--- config.mk ---
export PLATFORM = asap7
export DESIGN_NAME = fetch
export DESIGN_NICKNAME = d
export VERILOG_FILES = /design/src/rtl/fetch.sv
export SDC_FILE = /design/constraint.sdc
export NUM_CORES = 1
export LEC_CHECK = 0
export ABC_AREA = 0
export BUFFER_PORTS_ARGS = -buffer_cell BUFx3_ASAP7_75t_R
export CORE_ASPECT_RATIO = 1.25
export CORE_MARGIN = 1
export CORE_UTILIZATION = 45
export CORNER = TC
export CTS_CLUSTER_SIZE = 25
export DETAILED_ROUTE_END_ITERATION = 12
export HOLD_SLACK_MARGIN = 3.0
export PLACE_DENSITY = 0.76
export SYNTH_ARGS = -nofsm -noshare
export SYNTH_HDL_FRONTEND = slang
export SYNTH_SLANG_ARGS = --single-unit
--- constraint.sdc ---
# times in ps, capacitances in fF
create_clock -name clk -period 383 [get_ports clk]
set_input_delay 19.15 -clock clk [delete_from_list [all_inputs] [get_ports clk]]
set_output_delay 19.15 -clock clk [all_outputs]
set_load 1 [all_outputs]
--- src/rtl/fetch.sv ---
`default_nettype none
// ============================================================================
//  Module   : fetch (plus fetch_pkg carrying the decode-facing struct)
//  Purpose  : Stage-1 instruction fetch. Owns the PC and issues word-aligned
//             requests on a valid/ready instruction-memory port, with one
//             request outstanding at a time. Fetched words go to decode as
//             f_out (instruction address) plus instr_dat_out. Redirects from
//             execute replace the PC, and any response that is already in
//             flight is discarded.
//  Ports    : clk, rst_n (async, active-low)
//             stall_in                   - downstream hold, outputs frozen
//             redirect_en/redirect_addr  - taken branch/jump from execute
//             imem_req_valid/ready/addr  - request channel (addr = PC)
//             imem_rsp_valid/data        - in-order responses
//             f_out, instr_dat_out       - instruction presented to decode
//             stall_out                  - 1 = outputs carry a bubble
//             perf_fetch_cnt/perf_bubble_cnt - only with FETCH_PERF_CNT_EN
//  Macro    : FETCH_PERF_CNT_EN adds wrapping valid/bubble load counters.
//  Revision : 1.0 - initial release
// ============================================================================
package fetch_pkg;
    typedef struct packed {
        logic [31:0] instr_addr;
    } f_d_WI;
endpackage

module fetch #(
    parameter logic [31:0] RESET_PC  = 32'h0000_0000,
    parameter logic [31:0] NOP_INSTR = 32'h0000_0013
) (
    input  logic              clk,
    input  logic              rst_n,
    input  logic              stall_in,
    input  logic              redirect_en,
    input  logic [31:0]       redirect_addr,
    output logic              imem_req_valid,
    input  logic              imem_req_ready,
    output logic [31:0]       imem_req_addr,
    input  logic              imem_rsp_valid,
    input  logic [31:0]       imem_rsp_data,
    output fetch_pkg::f_d_WI  f_out,
    output logic [31:0]       instr_dat_out,
    output logic              stall_out
`ifdef FETCH_PERF_CNT_EN
    ,
    output logic [31:0]       perf_fetch_cnt,
    output logic [31:0]       perf_bubble_cnt
`endif
);

    typedef enum logic [1:0] {
        S_REQ      = 2'd0,
        S_WAIT_RSP = 2'd1,
        S_HOLD     = 2'd2,
        S_DROP     = 2'd3
    } state_e;

    state_e      state_q, state_d;
    logic [31:0] pc_q, pc_d;
    logic [31:0] req_addr_q, req_addr_d;
    logic [31:0] hold_addr_q, hold_addr_d;
    logic [31:0] hold_data_q, hold_data_d;
    logic        hold_vld_q, hold_vld_d;
    logic [31:0] out_addr_q, out_addr_d;
    logic [31:0] out_data_q, out_data_d;
    logic        out_stall_q, out_stall_d;
    logic        req_valid;
    logic        req_fire;

    // Request valid per state; a redirect cycle never issues a request.
    always_comb begin
        req_valid = 1'b0;
        case (state_q)
            S_REQ:      req_valid = ~redirect_en;
            S_WAIT_RSP: req_valid = imem_rsp_valid & ~stall_in & ~redirect_en;
            default:    req_valid = 1'b0;
        endcase
    end

    assign req_fire       = req_valid & imem_req_ready;
    // State resets to REQ asynchronously, so valid must be masked during reset.
    assign imem_req_valid = req_valid & rst_n;
    assign imem_req_addr  = pc_q;

    always_comb begin
        state_d     = state_q;
        pc_d        = pc_q;
        req_addr_d  = req_addr_q;
        hold_addr_d = hold_addr_q;
        hold_data_d = hold_data_q;
        hold_vld_d  = hold_vld_q;
        out_addr_d  = out_addr_q;
        out_data_d  = out_data_q;
        out_stall_d = out_stall_q;

        if (redirect_en) begin
            pc_d        = redirect_addr & 32'hFFFF_FFFC;
            hold_vld_d  = 1'b0;
            out_data_d  = NOP_INSTR;
            out_stall_d = 1'b1;
            case (state_q)
                S_REQ:      state_d = req_fire ? S_DROP : S_REQ;
                S_WAIT_RSP: state_d = imem_rsp_valid ? S_REQ : S_DROP;
                S_HOLD:     state_d = S_REQ;
                // A stale response landing in the redirect cycle retires
                // the outstanding request; otherwise keep waiting for it.
                default:    state_d = imem_rsp_valid ? S_REQ : S_DROP;
            endcase
        end else begin
            case (state_q)
                S_REQ: begin
                    if (req_fire) begin
                        req_addr_d = pc_q;
                        pc_d       = pc_q + 32'd4;
                        state_d    = S_WAIT_RSP;
                    end
                    if (!stall_in) begin
                        out_data_d  = NOP_INSTR;
                        out_stall_d = 1'b1;
                    end
                end
                S_WAIT_RSP: begin
                    if (imem_rsp_valid) begin
                        if (stall_in) begin
                            hold_addr_d = req_addr_q;
                            hold_data_d = imem_rsp_data;
                            hold_vld_d  = 1'b1;
                            state_d     = S_HOLD;
                        end else begin
                            out_addr_d  = req_addr_q;
                            out_data_d  = imem_rsp_data;
                            out_stall_d = 1'b0;
                            if (req_fire) begin
                                req_addr_d = pc_q;
                                pc_d       = pc_q + 32'd4;
                            end else begin
                                state_d = S_REQ;
                            end
                        end
                    end else if (!stall_in) begin
                        out_data_d  = NOP_INSTR;
                        out_stall_d = 1'b1;
                    end
                end
                S_HOLD: begin
                    if (!stall_in) begin
                        if (hold_vld_q) begin
                            out_addr_d  = hold_addr_q;
                            out_data_d  = hold_data_q;
                            out_stall_d = 1'b0;
                        end else begin
                            out_data_d  = NOP_INSTR;
                            out_stall_d = 1'b1;
                        end
                        hold_vld_d = 1'b0;
                        state_d    = S_REQ;
                    end
                end
                default: begin
                    if (imem_rsp_valid) begin
                        state_d = S_REQ;
                    end
                    if (!stall_in) begin
                        out_data_d  = NOP_INSTR;
                        out_stall_d = 1'b1;
                    end
                end
            endcase
        end
    end

    always_ff @(posedge clk or negedge rst_n) begin
        if (!rst_n) begin
            state_q     <= S_REQ;
            pc_q        <= RESET_PC;
            req_addr_q  <= '0;
            hold_addr_q <= '0;
            hold_data_q <= '0;
            hold_vld_q  <= 1'b0;
            out_addr_q  <= '0;
            out_data_q  <= NOP_INSTR;
            out_stall_q <= 1'b1;
        end else begin
            state_q     <= state_d;
            pc_q        <= pc_d;
            req_addr_q  <= req_addr_d;
            hold_addr_q <= hold_addr_d;
            hold_data_q <= hold_data_d;
            hold_vld_q  <= hold_vld_d;
            out_addr_q  <= out_addr_d;
            out_data_q  <= out_data_d;
            out_stall_q <= out_stall_d;
        end
    end

    assign f_out.instr_addr = out_addr_q;
    assign instr_dat_out    = out_data_q;
    assign stall_out        = out_stall_q;

`ifdef FETCH_PERF_CNT_EN
    // The output registers load whenever stall_in is low or a redirect forces
    // a bubble; the loaded stall bit tells valid loads from bubble loads.
    logic out_load;
    assign out_load = ~stall_in | redirect_en;

    always_ff @(posedge clk or negedge rst_n) begin
        if (!rst_n) begin
            perf_fetch_cnt  <= '0;
            perf_bubble_cnt <= '0;
        end else if (out_load) begin
            if (out_stall_d) begin
                perf_bubble_cnt <= perf_bubble_cnt + 32'd1;
            end else begin
                perf_fetch_cnt <= perf_fetch_cnt + 32'd1;
            end
        end
    end
`endif

endmodule
`default_nettype wire

Word-level counts from Yosys, hierarchy flattened:

Index checks and enable logic that the tools add are counted.

* flip-flop bits (word level): 196
* bits in latches: 0
* memory bits (writable): 0
* ROM bits: 0
* bits of input ports: 70
* word-level logic and storage cells: 86
* memories kept: 0

* add/sub/neg operators: 1
* multiply operators: 0
* div/mod/pow operators: 0
* magnitude comparators: 0
* equal/unequal tests: 13
* shift operators: 0
* multiplexer cells: 44
* bitwise operators: 6
* reductions and logical operators: 13

Operators with widths (number)
* $mux 32: 17
* $pmux 32 s2: 4
* $add 32x3->32 const B: 1
* $mux 2: 9
* $ne 3x3->1 const B: 5
* $reduce_and 4->1: 3
* $mux 1: 9
* $ne 2x2->1 const B: 4
* $ne 4x4->1 const B: 2
* $pmux 1 s2: 3
* $pmux 2 s3: 1
* $reduce_and 6->1: 1
* $reduce_bool 3->1: 2
* $reduce_and 5->1: 1
* $and 1x1->1: 4
* $pmux 2 s2: 1
* $reduce_bool 2->1: 2
* $reduce_bool 4->1: 1
* $reduce_and 3->1: 1
* $eq 2x1->1 const B: 1
* $eq 2x2->1 const B: 1
* $logic_not 2->1: 1
* $not 1->1: 2
* $reduce_and 2->1: 1

Logic depth before layout (Yosys ltp):

Gate-level depths: netlist of the first run.

* depth after elaboration: 10
* mapped depth: 9
* depth with buffers taken out: 5

Worst setup path after synthesis of the first run:

OpenSTA, ideal clock, no wires.

* path kind: register -> register
* from: register pc_q[3] (netlist: imem_req_addr[3])
* to: register pc_q[25] (netlist: imem_req_addr[25])
* library setup time: 23.3 ps
* data arrival time: 272.7 ps
* setup slack: 87.1 ps
* cell stages (with the launch flop): 7
* period minus slack after synthesis: 295.9 ps
* cell sequence: DFFASRHQNx1 OR5x1 BUFx6f OR4x2 OR4x1 AO221x1 NAND2x1

* word-level cells in the longest chain between the ends: 6

RTL lines
* start: declaration: line 59 `logic [31:0] pc_q, pc_d;`
* start signal: assignment: line 185 `pc_q <= pc_d;`
* $add 32x3->32 *: line 114, 135
* $mux 32 *: line 112, 133
* $mux 32: line 124 `if (stall_in) begin`
* $mux 32: line 123 `if (imem_rsp_valid) begin`
* $pmux 32 s2 *: line 110 `case (state_q)`
* $mux 32 *: line 96 `if (redirect_en) begin`

Mark *: on every way between the ends. The rest lies on a longest branch, timed or not. The select of a mux whose other input is x is not followed.
A chain may end at the register's enable or synchronous reset.

Final worst setup path of the first run:

* from: register pc_q[5] (netlist: imem_req_addr[5])
* to: register pc_q[25] (netlist: imem_req_addr[25])

The elaborated chain is that of the path after synthesis.

==> results of run 1 <==
==> where the power goes <==
group	total [mW]	switching [mW]	internal, mW
Clock	0.460	0.213	0.247
Sequential	0.871	0.120	0.751
Combinational	0.620	0.269	0.350
Total	1.95	0.602	1.35
==> metal layers <==
layer	vias up	global-route usage (%)
M5	0	2.86
M2	6083	22.2
M3	721	20.3
M7	-	0
M4	112	2.75
M6	0	0
M1	4117	-
==> registers in the layout, summed over array words and instances (netlist names) <==
register and cells:
imem_req_addr 30, stall_out 1, hold_vld_q 1, req_addr_q 30, instr_dat_out 32, state_q 2
hold_addr_q 30, hold_data_q 32, f_out 30
==> what timing repair did <==
item	4_1_cts	5_1_grt
hold buffers	236	4
setup buffers	0	0
hold endpoints to repair	127	5
resized for setup	0	0
==> placed cells by master, fill, tap and decap left out, types with 17 or more instances in the layout <==
master	synthesis	final
OAI22x1	29	29
AND2x2	37	37
INVx1	134	134
BUFx3	9	173
AOI21x1	33	33
DFFASRHQNx1	188	188
TIEHIx1	1	188
OR4x1	17	17
AND3x1	43	43
NOR2x1	44	44
OA21x2	61	61
BUFx10	0	20
NAND2x1	72	72
OA22x2	29	29
AO21x1	97	97
BUFx2	62	243
==> worst max-delay path, stage by stage, from the launching register on <==
cell and delay (ps):
DFFASRHQNx1 70, OR5x1 82, OR4x2 69, OR4x1 47, AO221x1 35, NAND2x1 12
BUFx2 19
==> metrics by stage <==
step	instance area (sq um)	hold WS (ps)
final	185	8.60
after global routing	185	3.38
after CTS	185	3.23
after detailed placement	162	31.5
after global placement	162	31.2
after floorplan	148	-7.52
==> layout make-up <==
| type | count | share of cell area, % |
|---|---|---|
| inverter | 134 | 3.17 |
| clock buffer | 25 | 2.44 |
| tap | 144 | 2.27 |
| sequential | 188 | 38.5 |
| timing repair buffer | 419 | 18.1 |
| multi-input combinational | 551 | 30.6 |
| clock inverter | 7 | 0.347 |
| tie | 192 | 4.54 |
==> worst min-delay path by stage <==
stage          depth (start not counted)                end  slack, ps
2_1_floorplan                          0   instr_dat_out[0]         -8
3_3_place_gp                           1     hold_data_q[3]         31
3_5_place_dp                           1     hold_data_q[3]         32
4_1_cts                                5  imem_req_addr[11]          3
5_1_grt                                5  imem_req_addr[14]          3
6_report                               5  imem_req_addr[14]          9
==> cells by family after synthesis <==
group	synth area share, %
compound gates	23.2
xor+xnor	0.460
simple gates	17.0
buf+inv	8.12
flops	51.2
other cells	0.0628
==> flow_metrics.tcl, run 1 <==
set metrics [dict create \
    drt_wl_total_um 3130 \
    tightestPinTransition_ps 348 \
    fill_cells 1460 \
    vias 11000 \
    avgSynthCellArea_sq_um 0.147 \
    cp-endpoint "imem_req_addr[25]" \
    p_per_area_nw_per_um2 10500 \
    row_count 72 \
    start_util_pct 45.8 \
    m4_length_um 314 \
    status "complete, but fails checks" \
    violations "slew limit" \
    netlist-cell-type-count 32 \
    io_buffers 161 \
    drc_errors 0 \
    async_flop_share_pct 100 \
    worstSetupStartpoint "imem_req_addr[5]" \
    multi_input_area_sq_um 56.6 \
    die_h_um 21.7 \
    area_growth_pct 32.9 \
    hp-class "in -> reg" \
    globalRouteTotalUtil_pct 9.84 \
    drtIter0Drc 292 \
    setup_tns_ps 0 \
    wl_per_cell_um 1.88 \
    instances_no_fill 1660 \
    clock_latency_ps 88 \
    slew_headroom_pct -8.70 \
    core_area_sq_um 304 \
    final_util_pct 60.8 \
    rsz0062_at_grt "no" \
    fp.dieW_um 17.7 \
    yosysSeqAreaShare_pct 51.2 \
    rr_startpoint "imem_req_addr[5]" \
    worst_ep_arrival_time_ps 426 \
    clkSinkCount 188 \
    fin_nets 1573 \
    wirelength_m2_um 1100 \
    gp_congestion 0.537 \
    r2r-end "imem_req_addr[25]" \
    netlist_instances 947 \
    regArea_sq_um 71.3 \
    grt_max_degree 160 \
    max_cap_violations 0 \
    overflow 0 \
    post-place-ws_ps 51.3 \
    dp_cells 1388 \
    drive_above_1_share_pct 39.2 \
    skew_ps 6.17 \
    m3_length_um 1610 \
    p_total_mw 1.95 \
    path_max_fanout 9 \
    reg2reg_depth 6 \
    ant_nets 0 \
    min-delay-start "redirect_addr[14]" \
    finalMaxSlewViolations 50 \
    cts.path.max_buffers 2 \
    max_freq_mhz 2790 \
    cp.required_ps 450 \
    layout_setup_ws_ps 24.6 \
    cts_tree "built" \
    synth_top_flop_cell "DFFASRHQNx1" \
    place_hpwl_um 2040 \
    io_pins 168 \
    grt_pass1_wl_um 5040 \
    cts-root-buf "BUFx4" \
    synth_area_sq_um 139 \
    drt_pre_antenna_iters 4 \
    peakVddDrop_mv 4.68 \
    synth_commonest_cells "188 x DFFASRHQNx1, 134 x INVx1, 97 x AO21x1" \
    path_clk_slew_ps 18 \
    leakage_nw 132 \
    r2r_slack_ps 25 \
    synth_most_common_cell "DFFASRHQNx1" \
    finalHoldViolCount 0 \
    cp-end-kind "flop" \
    synth_seq_cells 188 \
    routed_via_density 6.65 \
    setup_viol 0 \
    layout_min_cycle_time_ps 358 \
    grt_pass1_vias 10200 \
    cts_max_level 4 \
    period_share_pct 93.6 \
    ys_warn_count 1 \
    path_class "reg -> reg" \
    cp-start-kind "flop" \
    cts_buffers 17 \
    netlist_top_cells_area "DFFASRHQNx1 51%, AO21x1 6.1%, NAND2x1 4.5%" \
    maxUsedRoutingLayer "M5" \
    yosysTopAreaCell "DFFASRHQNx1" \
    die_area_sq_um 384 \
    antenna_cells 0 \
    netlist.area_leader.share_pct 51.2 \
]
No activity file was read; power rests on OpenSTA's default activity.
==> run 2, diff against run 1 <==
--- a/config.mk
+++ b/config.mk
@@ -5,8 +5,10 @@
 export SDC_FILE = /design/constraint.sdc
 export NUM_CORES = 1
 export LEC_CHECK = 0
-export ABC_AREA = 0
+export ABC_AREA = 1
 export BUFFER_PORTS_ARGS = -buffer_cell BUFx3_ASAP7_75t_R
+export CELL_PAD_IN_SITES_DETAIL_PLACEMENT = 0
+export CELL_PAD_IN_SITES_GLOBAL_PLACEMENT = 1
 export CORE_ASPECT_RATIO = 1.25
 export CORE_MARGIN = 1
 export CORE_UTILIZATION = 45
@@ -14,7 +16,7 @@
 export CTS_CLUSTER_SIZE = 25
 export DETAILED_ROUTE_END_ITERATION = 12
 export HOLD_SLACK_MARGIN = 3.0
-export PLACE_DENSITY = 0.76
+export PLACE_DENSITY = 0.89
 export SYNTH_ARGS = -nofsm -noshare
 export SYNTH_HDL_FRONTEND = slang
 export SYNTH_SLANG_ARGS = --single-unit
==> run 2 against run 1 <==
The flow now finishes without violations. Critical path type unchanged. Largest cell class unchanged. Count of clock-buffer cells in the layout fell by 3. Die area rose by 8.8%. Clock power fell by 2%. Critical path depth rose by 2. Non-clock buffer count rose by 48. Routed wire length rose by 2.2%. Sequential power rose by 16%.
==> flow_metrics.tcl, run 2 <==
set metrics [dict create \
    row_count 76 \
    internal-power_mw 1.54 \
    synth_most_common_cell "DFFASRHQNx1" \
    cts_setup_buffers 0 \
    drc_errors 0 \
    cts_buffers 17 \
    layout_min_cycle_time_ps 364 \
    setup_viol 0 \
    cts-root-buf "BUFx4" \
    cts_max_level 4 \
    max_freq_mhz 2750 \
    async_flop_share_pct 100 \
    path_clk_slew_ps 18 \
    max_stage_delay_ps 90 \
    grt_max_degree 61 \
    netlist-cell-type-count 33 \
    worst_ep_arrival_time_ps 433 \
    overflow 0 \
    netlist.area_leader.share_pct 46.6 \
    hp-class "in -> reg" \
    slew_headroom_pct 23.6 \
    seqPwrFrac_pct 41.2 \
    ys_warn_count 1 \
    routed_via_density 6.06 \
    swShare_pct 37.1 \
    drt_pre_antenna_iters 3 \
    finalMaxSlewViolations 0 \
    io_pins 168 \
    cp-start-kind "flop" \
    wl_per_cell_um 1.70 \
    yosysSeqAreaShare_pct 46.6 \
    avgSynthCellArea_sq_um 0.138 \
    drtIter0Drc 187 \
    grt_pass1_wl_um 5160 \
    path_max_fanout 16 \
    fill_cells 1691 \
    drive_above_1_share_pct 33.4 \
    path_class "reg -> reg" \
    fp.dieW_um 18.5 \
    yosysTopAreaCell "DFFASRHQNx1" \
    synth_top_flop_cell "DFFASRHQNx1" \
    gp_congestion 0.561 \
    die_area_sq_um 418 \
    die_h_um 22.6 \
    clock_latency_ps 87 \
    synth_seq_cells 188 \
    globalRouteTotalUtil_pct 9.33 \
    place_hpwl_um 2190 \
    cp.required_ps 452 \
    p_comb_share_pct 40.4 \
    io_buffers 161 \
    setup_tns_ps 0 \
    cts_tree "built" \
    drt_wl_total_um 3190 \
    grt_pass1_vias 10700 \
    p_clk_share_pct 18.4 \
    core_area_sq_um 337 \
    synth_commonest_cells "188 x DFFASRHQNx1, 175 x NOR2x1, 163 x INVx1" \
    ant_nets 0 \
    mostFrequentLayoutCell "BUFx2" \
    synth_area_sq_um 153 \
    tightestPinTransition_ps 245 \
    cp_slowest_cell "DFFASRHQNx1" \
    rsz0062_at_grt "no" \
    regArea_sq_um 71.3 \
    cts.path.max_buffers 2 \
    cp-end-kind "flop" \
    skew_ps 5.86 \
    area_growth_pct 32.2 \
    p_sw_mw 0.905 \
    antenna_cells 0 \
    holdWs_ps 8.27 \
    netlist_instances 1111 \
    vias 11400 \
    cpMostUsedCell "NOR2x1" \
    clkSinkCount 188 \
    leakage_nw 146 \
    netlist_top_cells_area "DFFASRHQNx1 47%, NOR2x1 10%, AO21x1 8.0%" \
    max_cap_violations 0 \
    period_share_pct 95.0 \
    peakVddDrop_mv 5.50 \
    start_util_pct 45.4 \
    multi_input_area_sq_um 67.6 \
    finalHoldViolCount 0 \
    p_per_area_nw_per_um2 12100 \
    fin_nets 1785 \
    status "finished, final reports clean" \
    crit_chain "NOR2x1 > NOR2x1 > NAND3x2 > NAND2x2 > INVx3 > NAND2x1 > NAND3x1 > BUFx2" \
    layout_common_cells "283 x BUFx2, 188 x DFFASRHQNx1, 188 x TIEHIx1, 178 x BUFx3, 175 x NOR2x1" \
]
[run 2: what timing repair did]
item                      in CTS  in global routing
resized for setup              0                  0
hold buffers                 276                  4
hold endpoints to repair     145                  4
[run 2: kinds of logic after synthesis]
| group | after synthesis | share of synthesized area [%] |
|---|---|---|
| buf+inv | 241 | 9.17 |
| flops | 188 | 46.6 |
| other cells | 2 | 0.0572 |
| compound gates | 305 | 21.4 |
| simple gates | 368 | 22.1 |
| xor+xnor | 7 | 0.734 |
[run 2: power groups by stage]
stage / Clock (mW) / Combinational (mW) / Sequential [mW]
CTS: 0.453 / 0.986 / 1.01
finish: 0.449 / 0.986 / 1.01
detailed placement: 0 / 0.917 / 1.02
floorplan: 0 / 0.752 / 0.979
global route: 0.469 / 1.04 / 1.02
global placement: 0 / 0.908 / 1.02
[run 2: final cells by class]
class / count / area share (%)
clock buffer: 22 / 1.96
clock inverter: 10 / 0.692
inverter: 169 / 3.72
multi-input combinational: 680 / 33.4
sequential: 188 / 35.2
tap: 152 / 2.19
tie: 192 / 4.15
timing repair buffer: 467 / 18.6
[run 2: worst paths after layout]
check / startpoint / to / slack, ps / cells after the start
worst max-delay path: state_q[0] / imem_req_addr[9] / 19 / 8
worst min-delay path: imem_rsp_data[21] / hold_data_q[21] / 8 / 5
worst max register to register: state_q[0] / imem_req_addr[9] / 19 / 8
worst min register to register: f_out[23] / f_out[23] / 56 / 1
max in group asynchronous: rst_n / instr_dat_out[4] / 216 / 5
min in group asynchronous: rst_n / hold_addr_q[21] / 9 / 5
[run 2: metrics by stage]
step | util [%] | area, sq um | worst slack, ps | power [mW] | std cells
after floorplan | - | 161 | 92.9 | 1.73 | 1301
after global placement | 52.4 | 176 | 46.2 | 1.93 | 1568
after detailed placement | 52.4 | 176 | 42.6 | 1.94 | 1568
after CTS | 60.0 | 202 | 19.9 | 2.45 | 1876
after global routing | 60.0 | 202 | 4.43 | 2.53 | 1880
final | 60.0 | 202 | 19.3 | 2.44 | 1880
[run 2: metal layers]
| layer | vias to the layer above | track usage, % | routed length (um) |
|---|---|---|---|
| M1 | 4487 | - | - |
| M2 | 6247 | 21.7 | 1220 |
| M3 | 566 | 19.2 | 1610 |
| M4 | 88 | 2.12 | 268 |
| M5 | 0 | 2.66 | 93 |
| M6 | 0 | 0 | 0 |
| M7 | - | 0 | 0 |
[run 2: critical path, delay by kind of cell (launching register included)]
| kind | cells | cell delay, ps |
|---|---|---|
| AND/OR/NAND/NOR | 6 | 170 |
| flip-flops | 1 | 90 |
| buffers and inverters | 2 | 69 |
==> run 3, diff against run 2 <==
==> config.mk (replaced) <==
export PLATFORM = asap7
export DESIGN_NAME = fetch
export DESIGN_NICKNAME = d
export VERILOG_FILES = /design/src/rtl/fetch.sv
export SDC_FILE = /design/constraint.sdc
export NUM_CORES = 1
export LEC_CHECK = 0
export ABC_AREA = 1
export BUFFER_PORTS_ARGS = -buffer_cell BUFx3_ASAP7_75t_R
export CELL_PAD_IN_SITES_DETAIL_PLACEMENT = 2
export CELL_PAD_IN_SITES_GLOBAL_PLACEMENT = 2
export CORE_ASPECT_RATIO = 1.25
export CORE_MARGIN = 1
export CORE_UTILIZATION = 39
export CORNER = TC
export CTS_CLUSTER_SIZE = 25
export DETAILED_ROUTE_END_ITERATION = 12
export GPL_TIMING_DRIVEN = 0
export HOLD_SLACK_MARGIN = 3.0
export PLACE_DENSITY = 0.92
export SYNTH_ARGS = -nofsm -noshare
export SYNTH_HDL_FRONTEND = slang
export SYNTH_SLANG_ARGS = --single-unit
==> run 3 against run 2 <==
Die area grew 14%. Critical endpoint is now imem_req_addr[30]. Largest cell class unchanged. Largest power group is now combinational logic. Final cell count shrank 0.96%. Fmax grew 8.8%. First-iteration DRC count grew 8.6%.
==> flow_metrics.tcl, run 3 (synthesis gave the netlist of run 2 again) <==
set metrics [dict create \
    place_hpwl_um 2920 \
    slew_headroom_pct 17.8 \
    leakage_nw 148 \
    path_class "reg -> reg" \
    p_total_mw 2.72 \
    cp_slowest_cell "DFFASRHQNx1" \
    vias 12600 \
    instances_no_fill 1862 \
    start_util_pct 39.6 \
    core_area_sq_um 386 \
    row_count 81 \
    hp-class "in -> reg" \
    status "finished, final reports clean" \
    crit_family "simple AND/OR/NAND/NOR gates" \
    period_share_pct 87.3 \
    cts-root-buf "BUFx8" \
    die_h_um 24.1 \
    cts_max_level 4 \
    io_buffers 161 \
    drt_pre_antenna_iters 4 \
    drc_errors 0 \
    cp-start-kind "flop" \
    p_per_area_nw_per_um2 13400 \
    antenna_cells 0 \
    area_growth_pct 32.8 \
    grt_max_degree 83 \
    crit_chain "NOR2x1 > NOR2x1 > NAND3x2 > NAND2x2 > INVx3 > BUFx6f > AOI21x1 > OAI21x1" \
    cts_tree "built" \
    cp-end-kind "flop" \
    fin_nets 1758 \
    path_max_fanout 10 \
    hold_depth 6 \
    layout_common_cells "248 x BUFx2, 188 x DFFASRHQNx1, 188 x TIEHIx1, 177 x BUFx3, 175 x NOR2x1" \
    drt_wl_total_um 5310 \
    cts.path.max_buffers 2 \
    max_cap_violations 0 \
    max_freq_mhz 2990 \
    final_util_pct 52.6 \
    io_pins 168 \
    cp.required_ps 442 \
    reg2reg_depth 8 \
    holdWs_ps 6.96 \
    fp.dieW_um 19.7 \
    gp_congestion 0.549 \
    mostFrequentLayoutCell "BUFx2" \
    setup_viol 0 \
    wl_per_cell_um 2.85 \
    dp_cells 1626 \
    cts_buffers 17 \
    die_area_sq_um 476 \
    clock_latency_ps 82 \
    cpMostUsedCell "NOR2x1" \
    setup_tns_ps 0 \
    grt_pass1_wl_um 7910 \
    critical_path_depth 8 \
    grt_pass1_vias 12500 \
    routed_via_density 6.74 \
    rsz0062_at_grt "no" \
    ant_nets 0 \
    globalRouteTotalUtil_pct 13.7 \
    worst_ep_arrival_time_ps 393 \
    drtIter0Drc 203 \
    clkSinkCount 188 \
    max_stage_delay_ps 91 \
    overflow 0 \
    drive_above_1_share_pct 32.4 \
    finalMaxSlewViolations 0 \
    path_clk_slew_ps 15 \
    path_buf_inv 2 \
    peakVddDrop_mv 4.88 \
    finalHoldViolCount 0 \
    cts_setup_buffers 0 \
    layout_min_cycle_time_ps 334 \
    tightestPinTransition_ps 263 \
    skew_ps 8.18 \
]
run 3: final timing paths:
path / slack, ps / from / end
setup / recovery: 49 / state_q[0] / imem_req_addr[30]
hold / removal: 7 / redirect_addr[5] / imem_req_addr[5]
setup reg to reg: 49 / state_q[0] / imem_req_addr[30]
hold reg to reg: 57 / f_out[31] / f_out[31]
max in group asynchronous: 247 / rst_n / hold_data_q[24]
min in group asynchronous: 20 / rst_n / imem_req_addr[8]
run 3: report_power, final:
| group | switching [mW] | internal, mW | total [mW] |
|---|---|---|---|
| registers | 0.186 | 0.828 | 1.01 |
| logic | 0.597 | 0.505 | 1.10 |
| clock network | 0.264 | 0.339 | 0.603 |
| total | 1.05 | 1.67 | 2.72 |
run 3: metal layers:
layer  track usage (%)  routed length [um]
M3                33.1                3050
M2                27.0                1770
M5                3.19                 136
M6                   0                   0
M7                   0                   0
M4                2.38                 349
run 3: layout make-up:
class / count / area (sq um)
clock buffer: 21 / 5.90
timing repair buffer: 368 / 30.0
buffer: 72 / 6.50
fill: 2651 / 183
tie: 192 / 8.40
tap: 162 / 4.72
sequential: 188 / 71.3
inverter: 169 / 7.52
multi-input combinational: 680 / 67.6
clock inverter: 10 / 1.24
run 3: what timing repair did:
action,4_1_cts,5_1_grt
resized for setup,0,0
hold buffers,204,1
endpoints found under the hold margin,189,1
run 3: worst min-delay path, stage by stage:
cell,delay (ps)
BUFx2,15
BUFx3,16
BUFx2,18
AOI22x1,9
BUFx2,17
OAI21x1,7
run 3: through the flow:
step / setup WS, ps / area, sq um
global placement: 11.1 / 180
floorplan: 92.9 / 161
global route: 32.7 / 203
CTS: 55.0 / 203
finish: 48.6 / 203
detailed placement: 58.0 / 181
